<file path="src/rtl/fir_ctrl_pkg.sv">
// Shared types and constants for the FIR sequencer/configurator.
// Sample/coefficient width, tap count, coefficient type and FSM states.
package fir_ctrl_pkg;

    localparam int NB    = 11;
    localparam int NTAPS = 9;
    localparam int AW    = 4;

    typedef logic signed [NB-1:0] coef_t;

    typedef enum logic [1:0] {
        RUN,
        DRAIN,
        SWAP,
        FLUSH
    } state_t;

endpackage

</file>
<file path="src/rtl/fir_coef_bank.sv">
// Shadow and active coefficient banks with atomic swap.
// Writes land in the shadow bank; swap copies all taps at once.
module fir_coef_bank
    import fir_ctrl_pkg::*;
(
    input  logic                  clk,
    input  logic                  rst,
    input  logic                  we,
    input  logic [AW-1:0]         addr,
    input  coef_t                 data,
    input  logic                  swap,
    output logic [NTAPS*NB-1:0]   h_out
);

    coef_t shadow [NTAPS];
    coef_t active [NTAPS];

    // shadow write decode and whole-bank swap into the active set
    always_ff @(posedge clk or posedge rst) begin
        if (rst) begin
            for (int i = 0; i < NTAPS; i++) begin
                shadow[i] <= '0;
                active[i] <= '0;
            end
        end else begin
            if (we && (addr < AW'(NTAPS))) begin
                shadow[addr] <= data;
            end
            if (swap) begin
                for (int i = 0; i < NTAPS; i++) begin
                    active[i] <= shadow[i];
                end
            end
        end
    end

    // pack active taps, H0 in the low bits
    always_comb begin
        for (int i = 0; i < NTAPS; i++) begin
            h_out[i*NB +: NB] = active[i];
        end
    end

endmodule

</file>
<file path="src/rtl/fir_seq_ctrl.sv">
// Sample sequencer and coefficient configurator for the FIR datapath.
// Drains, swaps banks and flushes the delay line on every commit.
module fir_seq_ctrl
    import fir_ctrl_pkg::*;
#(
    parameter int MAX_INFLIGHT = 16,
    parameter bit FLUSH_EN     = 1'b1
) (
    input  logic                  CLK,
    input  logic                  RST,
    input  logic [NB-1:0]         S_DATA,
    input  logic                  S_VALID,
    output logic                  S_READY,
    input  logic                  CFG_WE,
    input  logic [AW-1:0]         CFG_ADDR,
    input  logic [NB-1:0]         CFG_DATA,
    input  logic                  CFG_COMMIT,
    output logic                  CFG_BUSY,
    output logic [NTAPS*NB-1:0]   H_OUT,
    output logic [NB-1:0]         FIR_DIN,
    output logic                  FIR_VIN,
    input  logic [NB-1:0]         FIR_DOUT,
    input  logic                  FIR_VOUT,
    output logic [NB-1:0]         M_DATA,
    output logic                  M_VALID,
    output logic                  ERR
);

    localparam int IW = $clog2(MAX_INFLIGHT + 1);
    localparam int CW = $clog2(NTAPS + 1);

    state_t         state;
    state_t         state_nx;
    logic [IW-1:0]  inflight;
    logic [CW-1:0]  discard;
    logic [CW-1:0]  flush_cnt;
    logic           can_accept;
    logic           flush_issue;
    logic           busy;
    logic           hs;
    logic           issue;
    logic           ret;

    assign hs    = S_VALID && S_READY;
    assign issue = hs || flush_issue;
    assign ret   = FIR_VOUT && (inflight != '0);

    // state register
    always_ff @(posedge CLK or posedge RST) begin
        if (RST) begin
            state <= RUN;
        end else begin
            state <= state_nx;
        end
    end

    // next-state logic
    always_comb begin
        state_nx = state;
        unique case (state)
            RUN: begin
                if (CFG_COMMIT) begin
                    state_nx = DRAIN;
                end
            end
            DRAIN: begin
                if ((inflight == '0) && !FIR_VIN) begin
                    state_nx = SWAP;
                end
            end
            SWAP: begin
                state_nx = FLUSH_EN ? FLUSH : RUN;
            end
            FLUSH: begin
                if ((flush_cnt == CW'(NTAPS)) &&
                    (inflight == '0) && (discard == '0)) begin
                    state_nx = RUN;
                end
            end
            default: state_nx = RUN;
        endcase
    end

    // state-decoded outputs; ready has no path from S_VALID
    always_comb begin
        busy        = (state != RUN);
        can_accept  = (state == RUN) &&
                      (inflight < IW'(MAX_INFLIGHT));
        flush_issue = (state == FLUSH) &&
                      (flush_cnt < CW'(NTAPS));
        S_READY     = can_accept && !RST;
        CFG_BUSY    = busy;
    end

    // issue register towards the filter, samples or flush zeros
    always_ff @(posedge CLK or posedge RST) begin
        if (RST) begin
            FIR_VIN <= 1'b0;
            FIR_DIN <= '0;
        end else begin
            FIR_VIN <= issue;
            if (hs) begin
                FIR_DIN <= S_DATA;
            end else if (flush_issue) begin
                FIR_DIN <= '0;
            end
        end
    end

    // in-flight accounting and sticky underflow error
    always_ff @(posedge CLK or posedge RST) begin
        if (RST) begin
            inflight <= '0;
            ERR      <= 1'b0;
        end else begin
            if (issue && !ret) begin
                inflight <= inflight + IW'(1);
            end else if (!issue && ret) begin
                inflight <= inflight - IW'(1);
            end
            if (FIR_VOUT && (inflight == '0)) begin
                ERR <= 1'b1;
            end
        end
    end

    // flush zero counter, restarted on every swap
    always_ff @(posedge CLK or posedge RST) begin
        if (RST) begin
            flush_cnt <= '0;
        end else if (state == SWAP) begin
            flush_cnt <= '0;
        end else if (flush_issue) begin
            flush_cnt <= flush_cnt + CW'(1);
        end
    end

    // output forwarding with masking of stale flush results
    always_ff @(posedge CLK or posedge RST) begin
        if (RST) begin
            discard <= '0;
            M_VALID <= 1'b0;
            M_DATA  <= '0;
        end else begin
            if ((state == SWAP) && FLUSH_EN) begin
                discard <= CW'(NTAPS);
            end else if (FIR_VOUT && (discard != '0)) begin
                discard <= discard - CW'(1);
            end
            M_VALID <= FIR_VOUT && (discard == '0);
            if (FIR_VOUT && (discard == '0)) begin
                M_DATA <= FIR_DOUT;
            end
        end
    end

    fir_coef_bank u_bank (
        .clk   (CLK),
        .rst   (RST),
        .we    (CFG_WE && !busy),
        .addr  (CFG_ADDR),
        .data  (CFG_DATA),
        .swap  (state == SWAP),
        .h_out (H_OUT)
    );

endmodule

</file>
<file path="config.mk">
export PLATFORM = ihp-sg13g2
export DESIGN_NAME = fir_seq_ctrl
export DESIGN_NICKNAME = d
export VERILOG_FILES = /design/src/rtl/fir_ctrl_pkg.sv /design/src/rtl/fir_coef_bank.sv /design/src/rtl/fir_seq_ctrl.sv
export SDC_FILE = /design/constraint.sdc
export NUM_CORES = 1
export LEC_CHECK = 0
export BUFFER_PORTS_ARGS = -buffer_cell sg13g2_buf_2
export CAP_MARGIN = 20
export CORE_MARGIN = 20
export CORE_UTILIZATION = 55
export CTS_CLUSTER_SIZE = 4
export DETAILED_ROUTE_END_ITERATION = 6
export PLACE_DENSITY = 0.92
export SYNTH_ARGS = -nofsm -noshare
export SYNTH_HDL_FRONTEND = slang
export SYNTH_SLANG_ARGS = --single-unit
</file>
<file path="constraint.sdc">
create_clock -name CLK -period 6.55 [get_ports CLK]
set_clock_uncertainty 0.1 [all_clocks]
set_input_delay 0.3275 -clock CLK [delete_from_list [all_inputs] [get_ports CLK]]
set_output_delay 0.3275 -clock CLK [all_outputs]
set_load 0.02 [all_outputs]
</file>
==> results of run 1 <==
critical path, cell delays in order:
cell	delay, ps
buf_2	70
inv_1	130
buf_1	190
buf_1	240
buf_1	240
buf_1	240
buf_1	260
buf_1	270
registers in the layout (all words and copies together), names as in the netlist:
name	flops
discard	4
M_DATA	11
FIR_DIN	11
M_VALID	1
inflight	5
ERR	1
u_bank.h_out	99
u_bank.shadow	99
state	2
flush_cnt	4
FIR_VIN	1
power groups by stage:
| stage | Combinational [mW] | Clock (mW) | Sequential [mW] |
|---|---|---|---|
| after floorplan | 0.179 | 0 | 2.21 |
| final | 0.287 | 2.39 | 2.16 |
| after global placement | 0.270 | 0 | 2.17 |
| after global routing | 0.310 | 2.47 | 2.17 |
| after detailed placement | 0.280 | 0 | 2.17 |
| after CTS | 0.288 | 2.40 | 2.16 |
final timing paths:
kind | endpoint | cells past startpoint
worst min register to register | ERR$_DFFE_PP0P_ | 1
worst min-delay path | M_DATA[2]$_DFFE_PP0P_ | 2
min in group asynchronous | FIR_VIN$_DFF_PP0_ | 2
worst max register to register | u_bank.shadow[31]$_DFFE_PP0P_ | 5
max in group CLK | u_bank.shadow[31]$_DFFE_PP0P_ | 5
worst max-delay path | u_bank.shadow[25]$_DFFE_PP0P_ | 8
metal layers:
layer / GRT usage (%) / part of all wire (%) / up-vias / routed length [um]
Metal1: - / - / 2937 / -
Metal2: 24.3 / 53 / 2825 / 18200
Metal3: 15.4 / 45 / 97 / 15500
Metal4: 0.197 / 2.3 / 0 / 779
Metal5: 0 / 0 / - / 0
cells by family (layout without fill, tap and decap cells):
kind of cell	after synthesis	after routing	share of synthesized area, %
buffers and inverters	52	350	2.96
xor gates and xnor gates	7	7	0.596
muxes	212	212	22.6
DFF	238	238	68.4
AOI/OAI and AO/OA	21	21	1.16
and+or+nand+nor	84	84	4.37
cell usage in the layout, fill, tap and decap left out, types with 6 or more instances in the layout:
| master | n |
|---|---|
| buf_1 | 78 |
| nor2_1 | 17 |
| dfrbpq_1 | 238 |
| nand2_1 | 29 |
| nand4_1 | 6 |
| mux2_1 | 212 |
| inv_1 | 11 |
| nand3_1 | 9 |
| buf_16 | 80 |
| buf_2 | 168 |
| o21ai_1 | 14 |
| dlygate4sd3_1 | 11 |
layout make-up:
type                    instances  area share, %
clock inverters                 1         0.0322
clock buffers                  81           16.2
inverters                      11          0.266
repair buffers                257           10.1
multi-input cells             324           21.7
flip-flops and latches        238           51.7
metrics by stage:
step | power (mW) | instances
5_1_grt | 4.95 | 912
4_1_cts | 4.85 | 912
3_5_place_dp | 2.45 | 819
2_1_floorplan | 2.39 | 614
6_report | 4.84 | 912
3_3_place_gp | 2.44 | 819
==> results.sh, run 1 <==
export IMPL_status="finished with violations"
export IMPL_violations="max-fanout violations"
export IMPL_n_antenna_cell=0
export IMPL_synthTopCellsByCount="238 x dfrbpq_1, 212 x mux2_1, 29 x buf_1, 29 x nand2_1, 17 x nor2_1"
export IMPL_critPathLaunchType="input port"
export IMPL_initial_utilization_pct=57.1
export IMPL_yosysUniqueCellTypes=29
export IMPL_hold_violations=0
export IMPL_clock_power_share_pct=49.4
export IMPL_cp_data_required_time_ps=6650
export IMPL_yosysWarnings=1
export IMPL_worstPathArrival_ps=1970
export IMPL_yosysTopAreaCell="dfrbpq_1"
export IMPL_cts_root_buffer_cell="buf_8"
export IMPL_syn_avg_cell_area_sq_um=27.8
export IMPL_yosys_area_top_type_share_pct=68.4
export IMPL_fmax_mhz=534
export IMPL_clkSinkCount=238
export IMPL_place_ws_ps=4340
export IMPL_post_cts_resized=0
export IMPL_synth_seq_cells=238
export IMPL_fillers=975
export IMPL_synthesis_area_sq_um=17100
export IMPL_fin_crit_sh_pct=28.6
export IMPL_p_leak_nw=714
export IMPL_port_buffers=168
export IMPL_drcViolationCount=0
export IMPL_die_h_um=216
export IMPL_worst_pin_slew_ps=533
export IMPL_synth_cells=614
export IMPL_p_per_area_nw_per_um2=215
export IMPL_detail_route_wl_per_cell_um=37.8
export IMPL_yosysMostFrequentCell="dfrbpq_1"
export IMPL_drv_cap=0
export IMPL_cp_max_fo=8
export IMPL_min_delay_start="FIR_DOUT[2]"
export IMPL_crit_start="RST"
export IMPL_grt_pass1_wl_um=50900
export IMPL_wl_um=34500
export IMPL_cts_buffers=77
export IMPL_timing_final_ws_setup_ps=4680
export IMPL_die_x_um=216
export IMPL_place_area_sq_um=18700
export IMPL_syn_num_nets=657
export IMPL_pin_count=169
export IMPL_overflow=0
export IMPL_fin_area_sq_um=22500
export IMPL_dp_hpwl_um=22800
export IMPL_synthFlopType="dfrbpq_1"
export IMPL_p_int_mw=4.02
export IMPL_coreArea_sq_um=29900
export IMPL_ant_nets=0
export IMPL_area_growth_pct=32.2
export IMPL_post_route_util_pct=75.4
export IMPL_antenna_found_initial=0
export IMPL_drtPass1Iterations=4
export IMPL_p_comb_share_pct=5.9
export IMPL_dieArea_sq_um=46700
export IMPL_synth_area_leaders="dfrbpq_1 68%, mux2_1 23%, buf_1 1.2%, nand2_1 1.2%, o21ai_1 0.74%"
export IMPL_vias=5859
export IMPL_final_layout_size_suffix_gt1_share_pct=28.2
export IMPL_hold_buffers=11
export IMPL_seqPwrFrac_pct=44.6
export IMPL_slew_headroom_pct=78.7
export IMPL_setup_viol=0
export IMPL_grt_pass1_vias=6239
export IMPL_drv_fanout=1
export IMPL_cts_max_path_buffers=3
export IMPL_worstReg2RegStart="state[1]$_DFFE_PP0P_"
export IMPL_fin_hold_ws_ps=38.2
export IMPL_hold_path_class="input port to register"
export IMPL_ys_seq_area_share_pct=68.4
export IMPL_critPathKind="input port to async pin"
export IMPL_via_per_inst=6.42
export IMPL_drv_slew=0
export IMPL_multi_input_area_sq_um=4890
export IMPL_grt_max_degree=17
export IMPL_reg2reg_slack_ps=4790
export IMPL_track_usage_pct=9.72
export IMPL_nWellTaps=0
export IMPL_drtIter0Drc=310
export IMPL_finish_net_count=952
export IMPL_clkTransAtPathRegs_ps=20
export IMPL_rsz0062_at_grt="no"
export IMPL_fin_tns_setup_ps=0
export IMPL_gp_congestion=0.586
export IMPL_cts_post_setup_buffers_inserted=0
export IMPL_cts_tree="done"
export IMPL_p_sw_share_pct=17.0
export IMPL_min_period_ps=1870
export IMPL_layout_area_seq_sq_um=11700
export IMPL_insertion_delay_ps=390
export IMPL_htree_num_levels=4
export IMPL_num_rows=45
export IMPL_p_switching_mw=0.822
export IMPL_cp_end_kind="async pin"
export IMPL_ir_worst_vdd_mv=5.64
Power figures use the tool's default switching activity.
==> run 2, diff against run 1 <==
- clock period: 6.55 -> 1.95 ns (I/O delays scaled with it)
==> run 2 against run 1 <==
Compared with the run above: the run still ends with max-fanout violations unresolved; total power increased to 3.4 times the previous value; clock-buffer cell count unchanged; sequential share of layout area decreased by 1.5 points; largest power group unchanged.
==> results.sh, run 2 (same netlist as run 1, synthesis figures left out) <==
export IMPL_status="finished with violations"
export IMPL_violations="max-fanout violations"
export IMPL_crit_buf_inv=2
export IMPL_p_comb_share_pct=6.3
export IMPL_worstReg2RegEnd="FIR_DIN[7]$_DFFE_PP0P_"
export IMPL_hold_violations=0
export IMPL_worstPathArrival_ps=2000
export IMPL_cts_post_setup_buffers_inserted=0
export IMPL_clkSinkCount=238
export IMPL_cp_end_kind="register"
export IMPL_drv_fanout=1
export IMPL_reg2reg_slack_ps=110
export IMPL_crit_top_cell="dlygate4sd3_1"
export IMPL_coreArea_sq_um=29900
export IMPL_seqPwrFrac_pct=44.5
export IMPL_num_rows=45
export IMPL_die_h_um=216
export IMPL_nWellTaps=0
export IMPL_cts_buffers=77
export IMPL_p_sw_share_pct=17.1
export IMPL_grt_pass1_wl_um=53400
export IMPL_overflow=0
export IMPL_dieArea_sq_um=46700
export IMPL_drv_cap=0
export IMPL_die_x_um=216
export IMPL_hold_buffers=46
export IMPL_final_layout_size_suffix_gt1_share_pct=27.5
export IMPL_n_antenna_cell=0
export IMPL_drcViolationCount=0
export IMPL_antenna_found_initial=0
export IMPL_instances_no_fill=959
export IMPL_via_per_inst=6.41
export IMPL_metal2_length_um=19100
export IMPL_grt_max_degree=17
export IMPL_cts_tree="done"
export IMPL_gp_congestion=0.584
export IMPL_worstReg2RegStart="state[1]$_DFFE_PP0P_"
export IMPL_fin_crit_sh_pct=94.3
export IMPL_ant_nets=0
export IMPL_dp_hpwl_um=23000
export IMPL_port_buffers=168
export IMPL_finish_net_count=999
export IMPL_cts_root_buffer_cell="buf_8"
export IMPL_critPathKind="register to register"
export IMPL_crit_start="state[1]$_DFFE_PP0P_"
export IMPL_clock_power_share_pct=49.2
export IMPL_worstRegToRegCells=6
export IMPL_fmax_mhz=544
export IMPL_drtPass1Iterations=4
export IMPL_ir_worst_vdd_mv=6.19
export IMPL_endpoint="FIR_DIN[7]$_DFFE_PP0P_"
export IMPL_cpPeakStageDelay_ps=400
export IMPL_vias=6143
export IMPL_cp_top_family="buffers and inverters"
export IMPL_p_switching_mw=2.80
export IMPL_cts_max_path_buffers=3
export IMPL_wl_metal3_um=15800
export IMPL_dp_cells=831
export IMPL_wl_metal4_um=1250
export IMPL_critPathLaunchType="register"
export IMPL_cp_max_fo=8
export IMPL_cp_data_required_time_ps=2110
export IMPL_grt_pass1_vias=6553
export IMPL_hold_path_class="input port to register"
export IMPL_p_int_mw=13.5
export IMPL_initial_utilization_pct=57.1
export IMPL_setup_viol=0
export IMPL_p_leak_nw=693
export IMPL_drv_slew=0
export IMPL_min_period_ps=1840
export IMPL_p_per_area_nw_per_um2=704
export IMPL_fin_tns_setup_ps=0
export IMPL_worst_pin_slew_ps=390
export IMPL_wl_um=36100
export IMPL_area_growth_pct=36.1
export IMPL_track_usage_pct=10.2
export IMPL_path_cells="nor4_2 > and2_1 > nand2_1 > dlygate4sd3_1 > o21ai_1 > dlygate4sd3_1"
export IMPL_final_common_cell="dfrbpq_1"
export IMPL_drtIter0Drc=268
export IMPL_post_cts_resized=0
export IMPL_htree_num_levels=4
export IMPL_pin_count=169
export IMPL_critPathSlowestCell="dlygate4sd3_1"
export IMPL_final_cell_mix="238 x dfrbpq_1, 212 x mux2_1, 174 x buf_2"
export IMPL_slew_headroom_pct=84.5
export IMPL_clkTransAtPathRegs_ps=20
export IMPL_detail_route_wl_per_cell_um=37.7
export IMPL_insertion_delay_ps=380
export IMPL_rsz0062_at_grt="no"
export IMPL_cp_num_cells=6
[run 2: cell types whose count changed in the layout (fill, tap and decap cells not counted), sizes merged]
cell,delta
buf,+12
dlygate4sd3,+35
[run 2: tightest hold or removal path, cell delays in order]
cell     delay [ps]
buf_2            70
nor2_1           40
nand4_1         120
mux2_1          130
[run 2: cell type report]
type                    instances  area, sq um
multi-input cells             324         4890
inverters                      11         65.3
clock buffers                  81         3650
repair buffers                304         2940
flip-flops and latches        238        11700
clock inverters                 1         7.26
fillers                       887         6670
[run 2: worst min path at each step]
stage	cells past startpoint	slack [ps]	end	from
after global placement	3	160	FIR_DIN[9]$_DFFE_PP0P_	S_DATA[9]
after floorplan	2	90	FIR_DIN[0]$_DFFE_PP0P_	S_DATA[0]
after global routing	4	10	u_bank.shadow[9]$_DFFE_PP0P_	CFG_ADDR[2]
after CTS	4	8	u_bank.shadow[8]$_DFFE_PP0P_	CFG_ADDR[2]
after detailed placement	3	160	FIR_DIN[3]$_DFFE_PP0P_	S_DATA[3]
final	4	20	u_bank.shadow[9]$_DFFE_PP0P_	CFG_ADDR[2]
[run 2: power by group through the flow]
stage | registers, mW | logic [mW] | clock network, mW
after floorplan | 7.34 | 0.601 | 0
after global placement | 7.28 | 0.919 | 0
after detailed placement | 7.29 | 0.954 | 0
after CTS | 7.25 | 1.01 | 8.06
after global routing | 7.29 | 1.10 | 8.29
final | 7.27 | 1.04 | 8.03
[run 2: layer usage]
metal   part of all wire, %  vias up  track usage, %
Metal1                    -     3040               -
Metal2                   53     2917            25.8
Metal3                   44      179            15.9
Metal5                0.053        -               0
Metal4                  3.5        7           0.281
[run 2: stage by stage]
stage | cell area, sq um | power, mW | hold WS [ps] | utilization, % | worst slack [ps]
after detailed placement | 18800 | 8.24 | 160 | 62.9 | 258
after floorplan | 17100 | 7.95 | 93.1 | - | 497
after CTS | 23200 | 16.3 | 7.77 | 77.7 | 156
after global routing | 23200 | 16.7 | 12.4 | 77.7 | 44.3
after global placement | 18800 | 8.20 | 158 | 62.9 | 295
final | 23200 | 16.3 | 22.7 | 77.7 | 111
==> run 3, diff against run 2 <==
- CORE_UTILIZATION: 55 -> 40
- PLACE_DENSITY: 0.92 -> 0.73
- TNS_END_PERCENT: default -> 10
==> run 3 against run 2 <==
Compared with the run above: the run still ends with max-fanout violations unresolved; via count is 8.8% lower; clock power fell by 0.9%; critical path type unchanged; largest power group unchanged; cell count fell by 0.83%; critical path depth shrank 1; combinational power is 5% lower; fmax up 6.0%; utilization down 22 points.
==> results.sh, run 3 (same netlist as run 1, synthesis figures left out) <==
export IMPL_fin_tns_setup_ps=0
export IMPL_htree_num_levels=4
export IMPL_reg2reg_slack_ps=210
export IMPL_p_total_mw=16.2
export IMPL_cts_tree="done"
export IMPL_final_common_cell="dfrbpq_1"
export IMPL_area_growth_pct=35.6
export IMPL_drtPass1Iterations=4
export IMPL_fmax_mhz=576
export IMPL_ant_nets=0
export IMPL_cp_max_fo=8
export IMPL_insertion_delay_ps=380
export IMPL_nWellTaps=0
export IMPL_min_period_ps=1740
export IMPL_cts_buffers=77
export IMPL_violations="max-fanout violations"
export IMPL_die_x_um=246
export IMPL_rsz0062_at_grt="no"
export IMPL_worst_pin_slew_ps=326
export IMPL_num_rows=53
export IMPL_ir_worst_vdd_mv=11.9
export IMPL_cp_data_required_time_ps=2110
export IMPL_drtIter0Drc=145
export IMPL_drcViolationCount=0
export IMPL_fin_area_sq_um=23100
export IMPL_wl_um=32500
export IMPL_p_per_area_nw_per_um2=700
export IMPL_cp_end_kind="register"
export IMPL_worstPathArrival_ps=1900
export IMPL_post_route_util_pct=56.1
export IMPL_slew_headroom_pct=87.0
export IMPL_p_leak_nw=1370
export IMPL_port_buffers=168
export IMPL_gp_congestion=0.559
export IMPL_drv_cap=0
export IMPL_hold_violations=0
export IMPL_final_layout_size_suffix_gt1_share_pct=27.8
export IMPL_dieArea_sq_um=60800
export IMPL_cts_root_buffer_cell="buf_8"
export IMPL_grt_pass1_wl_um=48200
export IMPL_die_h_um=246
export IMPL_coreArea_sq_um=41300
export IMPL_instances_no_fill=951
export IMPL_drv_slew=0
export IMPL_cts_post_setup_buffers_inserted=0
export IMPL_clkTransAtPathRegs_ps=20
export IMPL_hold_path_class="input port to register"
export IMPL_track_usage_pct=7.03
export IMPL_antenna_found_initial=0
export IMPL_final_cell_mix="238 x dfrbpq_1, 212 x mux2_1, 173 x buf_2"
export IMPL_n_antenna_cell=0
export IMPL_clkSinkCount=238
export IMPL_vias=5603
export IMPL_fin_crit_sh_pct=89.0
export IMPL_overflow=0
export IMPL_grt_max_degree=17
export IMPL_critPathLaunchType="register"
export IMPL_cts_max_path_buffers=3
export IMPL_dp_hpwl_um=23500
export IMPL_initial_utilization_pct=41.3
export IMPL_post_cts_resized=0
export IMPL_detail_route_wl_per_cell_um=34.2
export IMPL_fillers=1942
export IMPL_dp_cells=827
export IMPL_critPathKind="register to register"
export IMPL_grt_pass1_vias=6241
export IMPL_pin_count=169
export IMPL_finish_net_count=991
export IMPL_status="finished with violations"
export IMPL_place_area_sq_um=18800
export IMPL_via_per_inst=5.89
export IMPL_drv_fanout=1
export IMPL_setup_viol=0
==> run 3: metal layers <==
metal	global-route usage (%)	routed length [um]
Metal2	16.5	16600
Metal3	11.9	15500
Metal4	0.221	459
Metal5	0	0
==> run 3: per-stage QoR <==
stage | hold slack, ps | setup slack, ps
CTS | 16.0 | 197
global route | 25.4 | 104
floorplan | 93.1 | 497
global placement | 157 | 277
detailed placement | 165 | 203
finish | 45.4 | 215
==> run 3: final cells by class <==
cell class | count | area, sq um | share of cell area (%)
Multi-Input combinational cell | 324 | 4890 | 21.2
Inverter | 11 | 65.3 | 0.282
Timing Repair Buffer | 296 | 2850 | 12.3
Clock inverter | 1 | 7.26 | 0.0314
Clock buffer | 81 | 3650 | 15.8
Sequential cell | 238 | 11700 | 50.4
==> run 3: where the power goes <==
part / switching (mW) / internal [mW]
combinational: 0.508 / 0.478
sequential: 0.165 / 7.09
clock: 1.99 / 5.97
==> run 3: timing repair <==
item,CTS,global route
hold buffers,42,0
endpoints found under the hold margin,70,0
setup endpoints to repair,0,0
==> run 3: critical path, cell delays in order (launching register included) <==
cell      delay [ps]
dfrbpq_1         240
nor2_2           130
nand4_1          320
nor3_2           340
buf_1            270
mux2_1           220
==> run 3: path summary, 6_finish.rpt <==
kind | start | end | cells after the start
worst max-delay path | state[1]$_DFFE_PP0P_ | u_bank.shadow[38]$_DFFE_PP0P_ | 5
worst min-delay path | CFG_ADDR[2] | u_bank.shadow[88]$_DFFE_PP0P_ | 4
worst max register to register | state[1]$_DFFE_PP0P_ | u_bank.shadow[38]$_DFFE_PP0P_ | 5
worst min register to register | ERR$_DFFE_PP0P_ | ERR$_DFFE_PP0P_ | 1
max in group asynchronous | RST | u_bank.h_out[19]$_DFFE_PP0P_ | 6
min in group asynchronous | RST | state[0]$_DFFE_PP0P_ | 3
